`src/rtl/md_sequencer.sv`:
```
// rtl/md_sequencer.sv - multi-cycle HI/LO multiply/divide sequencer
// Ports: clk, rst (sync, active-low); start/op/rs_data/rt_data issue an md op;
//        hilo_use marks an instruction needing HI/LO; flush aborts the op;
//        busy/stall report occupancy; done pulses with hi_out/lo_out/div_zero.
module md_sequencer #(
  parameter int WIDTH = 32
) (
  input  logic             clk,
  input  logic             rst,
  input  logic             start,
  input  logic [1:0]       op,
  input  logic [WIDTH-1:0] rs_data,
  input  logic [WIDTH-1:0] rt_data,
  input  logic             hilo_use,
  input  logic             flush,
  output logic             busy,
  output logic             stall,
  output logic             done,
  output logic [WIDTH-1:0] hi_out,
  output logic [WIDTH-1:0] lo_out,
  output logic             div_zero
);

  localparam int CW = $clog2(WIDTH) + 1;

  typedef enum logic [2:0] {S_IDLE, S_CALC, S_FIX, S_ZERO, S_DONE} state_t;

  state_t state, state_nxt;

  logic [CW-1:0]      count;
  logic               is_div, neg_lo, neg_hi;
  logic [WIDTH-1:0]   opb;
  // Multiply: {carry+upper (WIDTH+1), multiplier/low product (WIDTH)}.
  // Divide:   {spare bit, remainder (WIDTH), quotient (WIDTH)}.
  logic [2*WIDTH:0]   acc;

  logic               accept, rt_zero;
  logic [WIDTH-1:0]   abs_a, abs_b, acc_init;
  logic [WIDTH:0]     mul_sum;
  logic [2*WIDTH:0]   mul_step, div_sh, div_step;
  logic               div_ge;
  logic [WIDTH-1:0]   div_diff;
  logic [2*WIDTH-1:0] prod_sgn;
  logic [WIDTH-1:0]   res_hi, res_lo;

  assign accept  = start & ~flush & ((state == S_IDLE) | (state == S_DONE));
  assign rt_zero = (rt_data == '0);
  assign abs_a   = (op[0] & rs_data[WIDTH-1]) ? -rs_data : rs_data;
  assign abs_b   = (op[0] & rt_data[WIDTH-1]) ? -rt_data : rt_data;
  // A zero divisor skips CALC, so the raw dividend is parked for ZERO to return.
  assign acc_init = op[1] ? (rt_zero ? rs_data : abs_a) : abs_b;

  assign mul_sum  = acc[2*WIDTH:WIDTH] + {1'b0, opb};
  assign mul_step = acc[0] ? {1'b0, mul_sum, acc[WIDTH-1:1]} : {1'b0, acc[2*WIDTH:1]};

  assign div_sh   = {acc[2*WIDTH-1:0], 1'b0};
  assign div_ge   = div_sh[2*WIDTH:WIDTH] >= {1'b0, opb};
  // Only the low WIDTH bits of the difference matter: when it is kept it is below opb.
  assign div_diff = div_sh[2*WIDTH-1:WIDTH] - opb;
  assign div_step = div_ge ? {1'b0, div_diff, div_sh[WIDTH-1:1], 1'b1} : div_sh;

  assign prod_sgn = neg_lo ? -acc[2*WIDTH-1:0] : acc[2*WIDTH-1:0];
  assign res_hi   = is_div ? (neg_hi ? -acc[2*WIDTH-1:WIDTH] : acc[2*WIDTH-1:WIDTH])
                           : prod_sgn[2*WIDTH-1:WIDTH];
  assign res_lo   = is_div ? (neg_lo ? -acc[WIDTH-1:0] : acc[WIDTH-1:0])
                           : prod_sgn[WIDTH-1:0];

  assign busy  = (state == S_CALC) | (state == S_FIX) | (state == S_ZERO);
  assign stall = busy & hilo_use;
  assign done  = (state == S_DONE);

  always_ff @(posedge clk) begin
    if (!rst) state <= S_IDLE;
    else      state <= state_nxt;
  end

  always_comb begin
    state_nxt = state;
    case (state)
      S_IDLE, S_DONE: begin
        if (accept) state_nxt = (op[1] && rt_zero) ? S_ZERO : S_CALC;
        else        state_nxt = S_IDLE;
      end
      S_CALC: begin
        if (flush)                          state_nxt = S_IDLE;
        else if (count == CW'(WIDTH - 1))   state_nxt = S_FIX;
      end
      S_FIX, S_ZERO: state_nxt = flush ? S_IDLE : S_DONE;
      default: state_nxt = S_IDLE;
    endcase
  end

  always_ff @(posedge clk) begin
    if (!rst) begin
      count    <= '0;
      acc      <= '0;
      opb      <= '0;
      is_div   <= 1'b0;
      neg_lo   <= 1'b0;
      neg_hi   <= 1'b0;
      hi_out   <= '0;
      lo_out   <= '0;
      div_zero <= 1'b0;
    end else begin
      case (state)
        S_IDLE, S_DONE: begin
          if (accept) begin
            count  <= '0;
            is_div <= op[1];
            neg_lo <= op[0] & (rs_data[WIDTH-1] ^ rt_data[WIDTH-1]);
            neg_hi <= op[0] & rs_data[WIDTH-1];
            opb    <= op[1] ? abs_b : abs_a;
            acc    <= {{(WIDTH+1){1'b0}}, acc_init};
          end
        end
        S_CALC: begin
          count <= count + CW'(1);
          acc   <= is_div ? div_step : mul_step;
        end
        S_FIX: begin
          if (!flush) begin
            hi_out   <= res_hi;
            lo_out   <= res_lo;
            div_zero <= 1'b0;
          end
        end
        S_ZERO: begin
          if (!flush) begin
            hi_out   <= acc[WIDTH-1:0];
            lo_out   <= '1;
            div_zero <= 1'b1;
          end
        end
        default: ;
      endcase
    end
  end

endmodule

```
`config.mk`:
```
export PLATFORM = ihp-sg13g2
export DESIGN_NAME = md_sequencer
export DESIGN_NICKNAME = d
export VERILOG_FILES = /design/src/rtl/md_sequencer.sv
export SDC_FILE = /design/constraint.sdc
export NUM_CORES = 1
export LEC_CHECK = 0
export BUFFER_PORTS_ARGS = -buffer_cell sg13g2_buf_2
export CAP_MARGIN = 20
export CORE_ASPECT_RATIO = 0.8
export CORE_MARGIN = 24
export CORE_UTILIZATION = 26
export DETAILED_ROUTE_END_ITERATION = 8
export PLACE_DENSITY = 0.39
export SYNTH_ARGS = -nofsm -noshare
export SYNTH_HDL_FRONTEND = slang
export SYNTH_SLANG_ARGS = --single-unit
```
`constraint.sdc`:
```
create_clock -name clk -period 3.58 [get_ports clk]
set_input_delay 0.716 -clock clk [delete_from_list [all_inputs] [get_ports clk]]
set_output_delay 0.716 -clock clk [all_outputs]
set_load 0.005 [all_outputs]
```
`ihp-sg13g2_excerpts/config.mk`:
```
# Some lines of ihp-sg13g2/config.mk
# The design's config.mk overrides what is set with ?=.
export DONT_USE_CELLS += \
sg13g2_lgcp_1 \
sg13g2_sighold \
sg13g2_slgcp_1 \
sg13g2_dfrbp_2
export IO_PLACER_V ?= Metal2
export IO_PLACER_H ?= Metal3
export MIN_ROUTING_LAYER    ?= Metal2
export MAX_ROUTING_LAYER    ?= Metal5
```
`ihp-sg13g2_excerpts/tech.lef`:
```
# Some lines of ihp-sg13g2/lef/sg13g2_tech.lef
LAYER Metal2
  TYPE ROUTING ;
  DIRECTION VERTICAL ;
  PITCH 0.48 ;
  WIDTH 0.20 ;
END Metal2
LAYER Metal3
  TYPE ROUTING ;
  DIRECTION HORIZONTAL ;
  PITCH 0.42 ;
  WIDTH 0.20 ;
END Metal3
LAYER Metal4
  TYPE ROUTING ;
  DIRECTION VERTICAL ;
  PITCH 0.48 ;
  WIDTH 0.20 ;
END Metal4
LAYER Metal5
  TYPE ROUTING ;
  DIRECTION HORIZONTAL ;
  PITCH 0.42 ;
  WIDTH 0.20 ;
END Metal5
# Some lines of ihp-sg13g2/lef/sg13g2_stdcell.lef
SITE CoreSite
  CLASS CORE ;
  SIZE 0.48 BY 3.78 ;
END CoreSite
```
`ihp-sg13g2_excerpts/setRC.tcl`:
```
# Some lines of ihp-sg13g2/setRC.tcl
# kohm/um and pF/um, for estimates until the routed wires are extracted.
set_layer_rc -layer Metal2 -resistance 2.53519E-03 -capacitance 1.69121E-04
set_layer_rc -layer Metal3 -resistance 1.54329E-03 -capacitance 1.82832E-04
set_layer_rc -layer Metal4 -resistance 6.31424E-04 -capacitance 1.66454E-04
set_layer_rc -layer Metal5 -resistance 6.84051E-04 -capacitance 8.57431E-05
set_wire_rc -signal -resistance 2.07259E-03 -capacitance 1.73072E-04
set_wire_rc -clock -resistance 2.48603E-03 -capacitance 1.44812E-04
```
`ihp-sg13g2_excerpts/cells.lib`:
```
/* Excerpt of the cell library that the flow read, with its values unchanged. Cells: for some kinds
   of gate, the type with the most total area after synthesis. Some cells of the worst setup path
   after layout are included. Delay tables are given for some arcs of that path. Of an arc's
   conditions, only those that set its delay on the path are kept. The other tables are samples, cut
   to their first index points. Other cells, attributes and tables are omitted. */
/* ihp-sg13g2/lib/sg13g2_stdcell_typ_1p20V_25C.lib */
library (sg13g2_stdcell_typ_1p20V_25C) {
  delay_model : table_lookup;
  capacitive_load_unit (1,pf);
  leakage_power_unit : "1pW";
  time_unit : "1ns";
  voltage_unit : "1V";
  nom_temperature : 25;
  nom_voltage : 1.2;
  operating_conditions (sg13g2_stdcell_typ_1p20V_25C) {
    process : 1;
    temperature : 25;
    voltage : 1.2;
  }
  lu_table_template (TIMING_DELAY_7x7ds1) {
    variable_1 : input_net_transition;
    variable_2 : total_output_net_capacitance;
  }
  power_lut_template (passive_POWER_7x1ds1) {
    variable_1 : input_transition_time;
  }
  cell (sg13g2_dfrbpq_1) {
    area : 48.9888;
    cell_leakage_power : 510.516;
    pin (Q) {
      direction : "output";
      function : "IQ";
    }
    pin (CLK) {
      direction : "input";
      capacitance : 0.00276968;
      rise_capacitance : 0.00296935;
      fall_capacitance : 0.00253673;
      internal_power () {
        rise_power (passive_POWER_7x1ds1) {
          index_1 ("0.0186, 0.0966");
          values ( \
            "0.0110468, 0.0106605" \
          );
        }
      }
    }
    pin (D) {
      direction : "input";
      capacitance : 0.00141962;
      rise_capacitance : 0.00140953;
      fall_capacitance : 0.00142972;
    }
    pin (RESET_B) {
      direction : "input";
      capacitance : 0.00508666;
      rise_capacitance : 0.00509659;
      fall_capacitance : 0.00507838;
    }
    ff (IQ,IQN) {
      clear : "RESET_B'";
      clocked_on : "CLK";
      next_state : "D";
    }
  }
  cell (sg13g2_nand2_1) {
    area : 7.2576;
    pin (Y) {
      direction : "output";
      function : "!(A*B)";
      timing () {
        related_pin : "A";
        timing_sense : negative_unate;
        timing_type : combinational;
        cell_rise (TIMING_DELAY_7x7ds1) {
          index_1 ("0.0186, 0.0966, 0.174, 0.3294, 0.6408, 1.263, 2.5074");
          index_2 ("0.001, 0.0234, 0.039, 0.0648, 0.108, 0.18, 0.3");
          values ( \
            "0.022718, 0.0868603, 0.130096, 0.20142, 0.320847, 0.520133, 0.85146", \
            "0.0437056, 0.129513, 0.174291, 0.246105, 0.365471, 0.565524, 0.89649", \
            "0.0541793, 0.163308, 0.213434, 0.287968, 0.407899, 0.606988, 0.938816", \
            "0.0673349, 0.215685, 0.278617, 0.36541, 0.493274, 0.695091, 1.0268", \
            "0.0822709, 0.29173, 0.37664, 0.49014, 0.644312, 0.865312, 1.20561", \
            "0.0964593, 0.388683, 0.511224, 0.665425, 0.871485, 1.1448, 1.53076", \
            "0.10454, 0.507495, 0.681373, 0.905076, 1.19194, 1.56387, 2.05647" \
          );
        }
      }
    }
    pin (A) {
      direction : "input";
      capacitance : 0.00288593;
      rise_capacitance : 0.00292764;
      fall_capacitance : 0.00284422;
    }
    pin (B) {
      direction : "input";
      capacitance : 0.00297812;
      rise_capacitance : 0.00309603;
      fall_capacitance : 0.0028602;
    }
  }
  cell (sg13g2_o21ai_1) {
    area : 9.072;
    cell_leakage_power : 126.64;
    pin (Y) {
      direction : "output";
      function : "!((A1+A2)*B1)";
    }
    pin (A1) {
      direction : "input";
      capacitance : 0.00337155;
      rise_capacitance : 0.00346418;
      fall_capacitance : 0.00327892;
    }
    pin (A2) {
      direction : "input";
      capacitance : 0.0033406;
      rise_capacitance : 0.00352754;
      fall_capacitance : 0.00315366;
    }
    pin (B1) {
      direction : "input";
      capacitance : 0.00320963;
      rise_capacitance : 0.00329962;
      fall_capacitance : 0.00311964;
    }
  }
  cell (sg13g2_xnor2_1) {
    area : 14.5152;
    cell_leakage_power : 194.767;
    pin (Y) {
      direction : "output";
      function : "!(A^B)";
      timing () {
        related_pin : "B";
        timing_sense : positive_unate;
        timing_type : combinational;
        when : "A";
        cell_fall (TIMING_DELAY_7x7ds1) {
          index_1 ("0.0186, 0.0966, 0.174, 0.3294, 0.6408, 1.263, 2.5074");
          index_2 ("0.001, 0.0234, 0.039, 0.0648, 0.108, 0.18, 0.3");
          values ( \
            "0.0719399, 0.16319, 0.226812, 0.332832, 0.510714, 0.807499, 1.30246", \
            "0.103958, 0.197621, 0.261463, 0.36738, 0.544958, 0.841922, 1.3369", \
            "0.124748, 0.219568, 0.283388, 0.389361, 0.566959, 0.863857, 1.35867", \
            "0.154555, 0.252014, 0.315671, 0.421833, 0.598694, 0.895938, 1.39053", \
            "0.19492, 0.296388, 0.360298, 0.466335, 0.643191, 0.939194, 1.43381", \
            "0.244924, 0.354675, 0.419307, 0.524735, 0.701758, 0.997893, 1.49123", \
            "0.304219, 0.432399, 0.497355, 0.60497, 0.782212, 1.07803, 1.5721" \
          );
        }
      }
    }
    pin (A) {
      direction : "input";
      capacitance : 0.00562179;
      rise_capacitance : 0.00565498;
      fall_capacitance : 0.0055886;
    }
    pin (B) {
      direction : "input";
      capacitance : 0.00508831;
      rise_capacitance : 0.00510961;
      fall_capacitance : 0.00506701;
    }
  }
}
```
The excerpt's cells in the synthesized netlist:

Cells by type
* dfrbpq_1: number 173, total area 8475.1 µm²
* xnor2_1: number 188, total area 2728.9 µm²
* o21ai_1: number 238, total area 2159.1 µm²
* nand2_1: number 226, total area 1640.2 µm²
* other types (31): number 1344, total area 12767.7 µm²
* total: number 2169, total area 27770.9 µm²

Cell delays on the worst setup path of the routed design:

Loads are pin plus wire capacitance. Wire resistance can move a delay away from a plain table lookup.

* path kind: input to register
* arrival at the input port: 0.7160 ns

Arc by arc
* buf_2: timing arc A -> X, transitions fall -> fall, input wire delay 0.0000 ns, input transition 0.0001 ns, output load 0.0208 pF, cell delay 0.0788 ns
* or4_1: timing arc B -> X, transitions fall -> fall, input wire delay 0.0002 ns, input transition 0.0432 ns, output load 0.0122 pF, cell delay 0.2330 ns
* nor4_1: timing arc C -> Y, transitions fall -> rise, input wire delay 0.0001 ns, input transition 0.0704 ns, output load 0.0095 pF, cell delay 0.2152 ns
* nand3b_1: timing arc B -> Y, transitions rise -> fall, input wire delay 0.0001 ns, input transition 0.2126 ns, output load 0.0160 pF, cell delay 0.2154 ns
* nor4_2: timing arc D -> Y, transitions fall -> rise, input wire delay 0.0002 ns, input transition 0.1727 ns, output load 0.0299 pF, cell delay 0.2854 ns
* and3_1: timing arc B -> X, transitions rise -> rise, input wire delay 0.0009 ns, input transition 0.3060 ns, output load 0.0140 pF, cell delay 0.2281 ns
* nand3b_1: timing arc B -> Y, transitions rise -> fall, input wire delay 0.0002 ns, input transition 0.0774 ns, output load 0.0244 pF, cell delay 0.2232 ns
* nor3_1: timing arc B -> Y, transitions fall -> rise, input wire delay 0.0008 ns, input transition 0.2201 ns, output load 0.0122 pF, cell delay 0.2292 ns
* nand3b_1: timing arc B -> Y, transitions rise -> fall, input wire delay 0.0001 ns, input transition 0.1992 ns, output load 0.0157 pF, cell delay 0.2093 ns
* or2_1: timing arc B -> X, transitions fall -> fall, input wire delay 0.0004 ns, input transition 0.1682 ns, output load 0.0251 pF, cell delay 0.2099 ns
* nand2_1: timing arc A -> Y, transitions fall -> rise, input wire delay 0.0002 ns, input transition 0.0919 ns, output load 0.0496 pF, cell delay 0.2006 ns
* nor2_1: timing arc A -> Y, transitions rise -> fall, input wire delay 0.0007 ns, input transition 0.2201 ns, output load 0.0059 pF, cell delay 0.0949 ns
* xnor2_1: timing arc B -> Y, transitions fall -> fall, input wire delay 0.0000 ns, input transition 0.0676 ns, output load 0.0044 pF, cell delay 0.1062 ns
* a221oi_1: timing arc B1 -> Y, transitions fall -> rise, input wire delay 0.0000 ns, input transition 0.0486 ns, output load 0.0032 pF, cell delay 0.1251 ns

* data arrival time: 3.3740 ns
* required time: 3.7324 ns
* slack: 0.3584 ns

==> impl_metrics.json <==
{
  "finalHoldViolCount": 0,
  "final_cells": 2468,
  "io_pins": 139,
  "yosysWarnings": 1,
  "power_mw": 6.446,
  "ys_ff_latch": 173,
  "grt_setup_unrepaired": "false",
  "vias_per_cell": 6.278,
  "first_pass_iters": 4,
  "drv_cap": 0,
  "drcViolationCount": 0,
  "p_per_area_nw_per_um2": 202.1,
  "synthToLayoutAreaGrowth_pct": 14.82,
  "pwr-share-clk_pct": 44.1,
  "post-cts-setup-buffers": 0,
  "critPathCaptureType": "register",
  "hpwl_mm": 78.55,
  "h-tree-depth": 5,
  "antenna_cells": 0,
  "slowest_stage": "nor4_2",
  "synth_cells": 2169,
  "drv_fanout": 1,
  "final_common_cell": "o21ai_1",
  "grt_usage_pct": 8.580,
  "synth_flop_cell": "dfrbpq_1",
  "fp.dieW_um": 413.4,
  "drt_wl_total_mm": 94.21,
  "max-slew-margin-rel_pct": 73.47,
  "grt_pass1_wl_mm": 133.2,
  "share_seq_of_total_power_pct": 42.8,
  "die-area_um2": 140700,
  "ys_seq_area_share_pct": 30.52,
  "root_buffer": "buf_16",
  "clk_latency_ns": 0.31,
  "metal4_usage_pct": 0.08891,
  "nets": 2528,
  "p_leak_nw": 4669,
  "nWellTaps": 0,
  "cts_tree": "done",
  "overflow": 0,
  "start_util_pct": 26.47,
  "max_freq_mhz": 310.4,
  "cts_buffers": 49,
  "gp_congestion": 0.5187,
  "start_kind": "primary input",
  "max_stage_delay_ns": 0.29,
  "finalSetupViolCount": 0,
  "arrival_ns": 3.37,
  "fillerInstances": 7280,
  "metal2_usage_pct": 17.13,
  "clock_sinks": 173,
  "tns_ns": 0,
  "wl_per_cell_um": 38.17,
  "worstPathRequired_ns": 3.73,
  "use_metal3_pct": 16.93,
  "syn_avg_cell_area_um2": 12.80,
  "worst_path_most_repeated_cell": "nand3b_1",
  "period_minus_slack_ns": 3.222,
  "vdd_drop_max_mv": 4.757,
  "path_cells": "buf_2 > or4_1 > nor4_1 > nand3b_1 > nor4_2 > and3_1 > nand3b_1 > nor3_1 > nand3b_1 > or2_1 > nand2_1 > nor2_1 > xnor2_1 > a221oi_1",
  "status": "finished, violations left",
  "fp-row-count": 76,
  "chipHeight_um": 340.3,
  "violations": "fanout limit",
  "dr.first_iter.drc_count": 824,
  "netlist_area_um2": 27770,
  "grt_max_degree": 17,
  "drtAntennaViolNets": 0,
  "portBuffers": 138,
  "coreArea_um2": 104900,
  "combinationalPowerShare_pct": 13.1,
  "seq_area_um2": 8475,
  "dpl.cell_count": 2406,
  "path_class": "in -> reg",
  "worstPathMaxFanout": 7,
  "period_share_pct": 89.99,
  "drive_gt1_share_pct": 8.347,
  "multi_input_comb_area_um2": 16640,
  "clockBufferDepth": 3,
  "busiest_layer": "Metal2",
  "holdWs_ns": 0.3030,
  "synthSimpleGateAreaFrac_pct": 23.38,
  "tightest_slew_ns": 0.6653,
  "ctsResizeCount": 0,
  "finClkSkew_ns": 0.01729,
  "layout_common_cells": "o21ai_1 (238), nand2_1 (226), nor2_1 (218), buf_1 (200), xnor2_1 (188)",
  "synth_comb_area_leader": "simple AND/OR/NAND/NOR gates",
  "p_sw_share_pct": 22.75,
  "p_switching_mw": 1.466,
  "dpl_cell_area_um2": 29600,
  "drv_slew": 0,
  "synth_xor_xnor_area_share_pct": 13.49,
  "final_cell_area_um2": 31890,
  "antenna_found_initial": 0,
  "synth_compound_area_share_pct": 21.55,
  "synth_cell_types": 35,
  "grt_pass1_vias": 16150,
  "worst_hold_path_type": "reg -> reg",
  "vias": 15490,
  "hold_buffers": 0,
  "clk_pin_slew_ns": 0.02,
  "p_int_mw": 4.975,
  "synth_mux_area_share_pct": 1.503
}
-- per-layer routing --
metal | up-vias | routed length [um]
Metal1 | 7851 | -
Metal2 | 7373 | 41750
Metal3 | 260 | 50670
Metal4 | 10 | 1547
Metal5 | - | 246
-- power by group through the flow --
stage	clock (mW)	sequential, mW	combinational, mW
finish	2.84	2.76	0.843
floorplan	0	2.72	0.596
global route	2.97	2.77	0.927
global placement	0	2.78	0.827
CTS	2.88	2.76	0.832
detailed placement	0	2.78	0.827
-- kinds of logic (layout without fill, tap and decap cells) --
group / Yosys count / after routing
compound gates: 582 / 582
xor+xnor: 258 / 258
buf+inv: 363 / 490
flops: 173 / 173
mux: 23 / 23
other cells: 1 / 173
simple gates: 769 / 769
-- metrics by stage --
step | worst slack, ns | util [%]
after CTS | 0.4000 | 30.39
after detailed placement | 0.07691 | 28.20
after global placement | 0.1180 | 28.20
after floorplan | 0.5306 | -
after global routing | 0.05138 | 30.39
final | 0.3584 | 30.39
-- Yosys cell counts, types with 51 or more instances --
library cell,n,area [um^2]
o21ai_1,238,2159
buf_1,235,1706
nand2_1,226,1640
nor2_1,218,1582
xnor2_1,188,2729
dfrbpq_1,173,8475
a21oi_1,163,1479
inv_1,86,468.1
a221oi_1,79,1147
xor2_1,70,1016
nand2b_1,60,544.3
a22oi_1,55,596.7
nor3_1,51,462.7
-- cell type report --
cell class	instances	area share, %
clock buffers	49	6.970
clock inverters	13	0.2219
inverters	86	1.468
multi-input cells	1632	52.18
flip-flops and latches	173	26.58
tie cells	173	3.937
repair buffers	342	8.642
-- worst max-delay path: cells and delay by family --
family / cells / cell delay (ns)
xor gates and xnor gates: 1 / 0.11
buffers and inverters: 1 / 0.08
and+or+nand+nor: 11 / 2.35
AOI/OAI and AO/OA: 1 / 0.13
-- final timing paths --
kind                            startpoint    endpoint  slack [ns]  depth (start not counted)
worst min register to register    div_zero    div_zero        0.30                          2
worst max register to register      acc[1]  hi_out[20]        0.36                         14
worst max-delay path            rt_data[0]     acc[30]        0.36                         14
worst min-delay path              div_zero    div_zero        0.30                          2
-- state kept, by name, summed over array words and instances, names as in the netlist --
name / cells
count: 6
div_zero: 1
hi_out: 32
lo_out: 32
acc: 64
is_div: 1
neg_hi: 1
state: 3
neg_lo: 1
opb: 32
(Power assumes the default switching activity.)
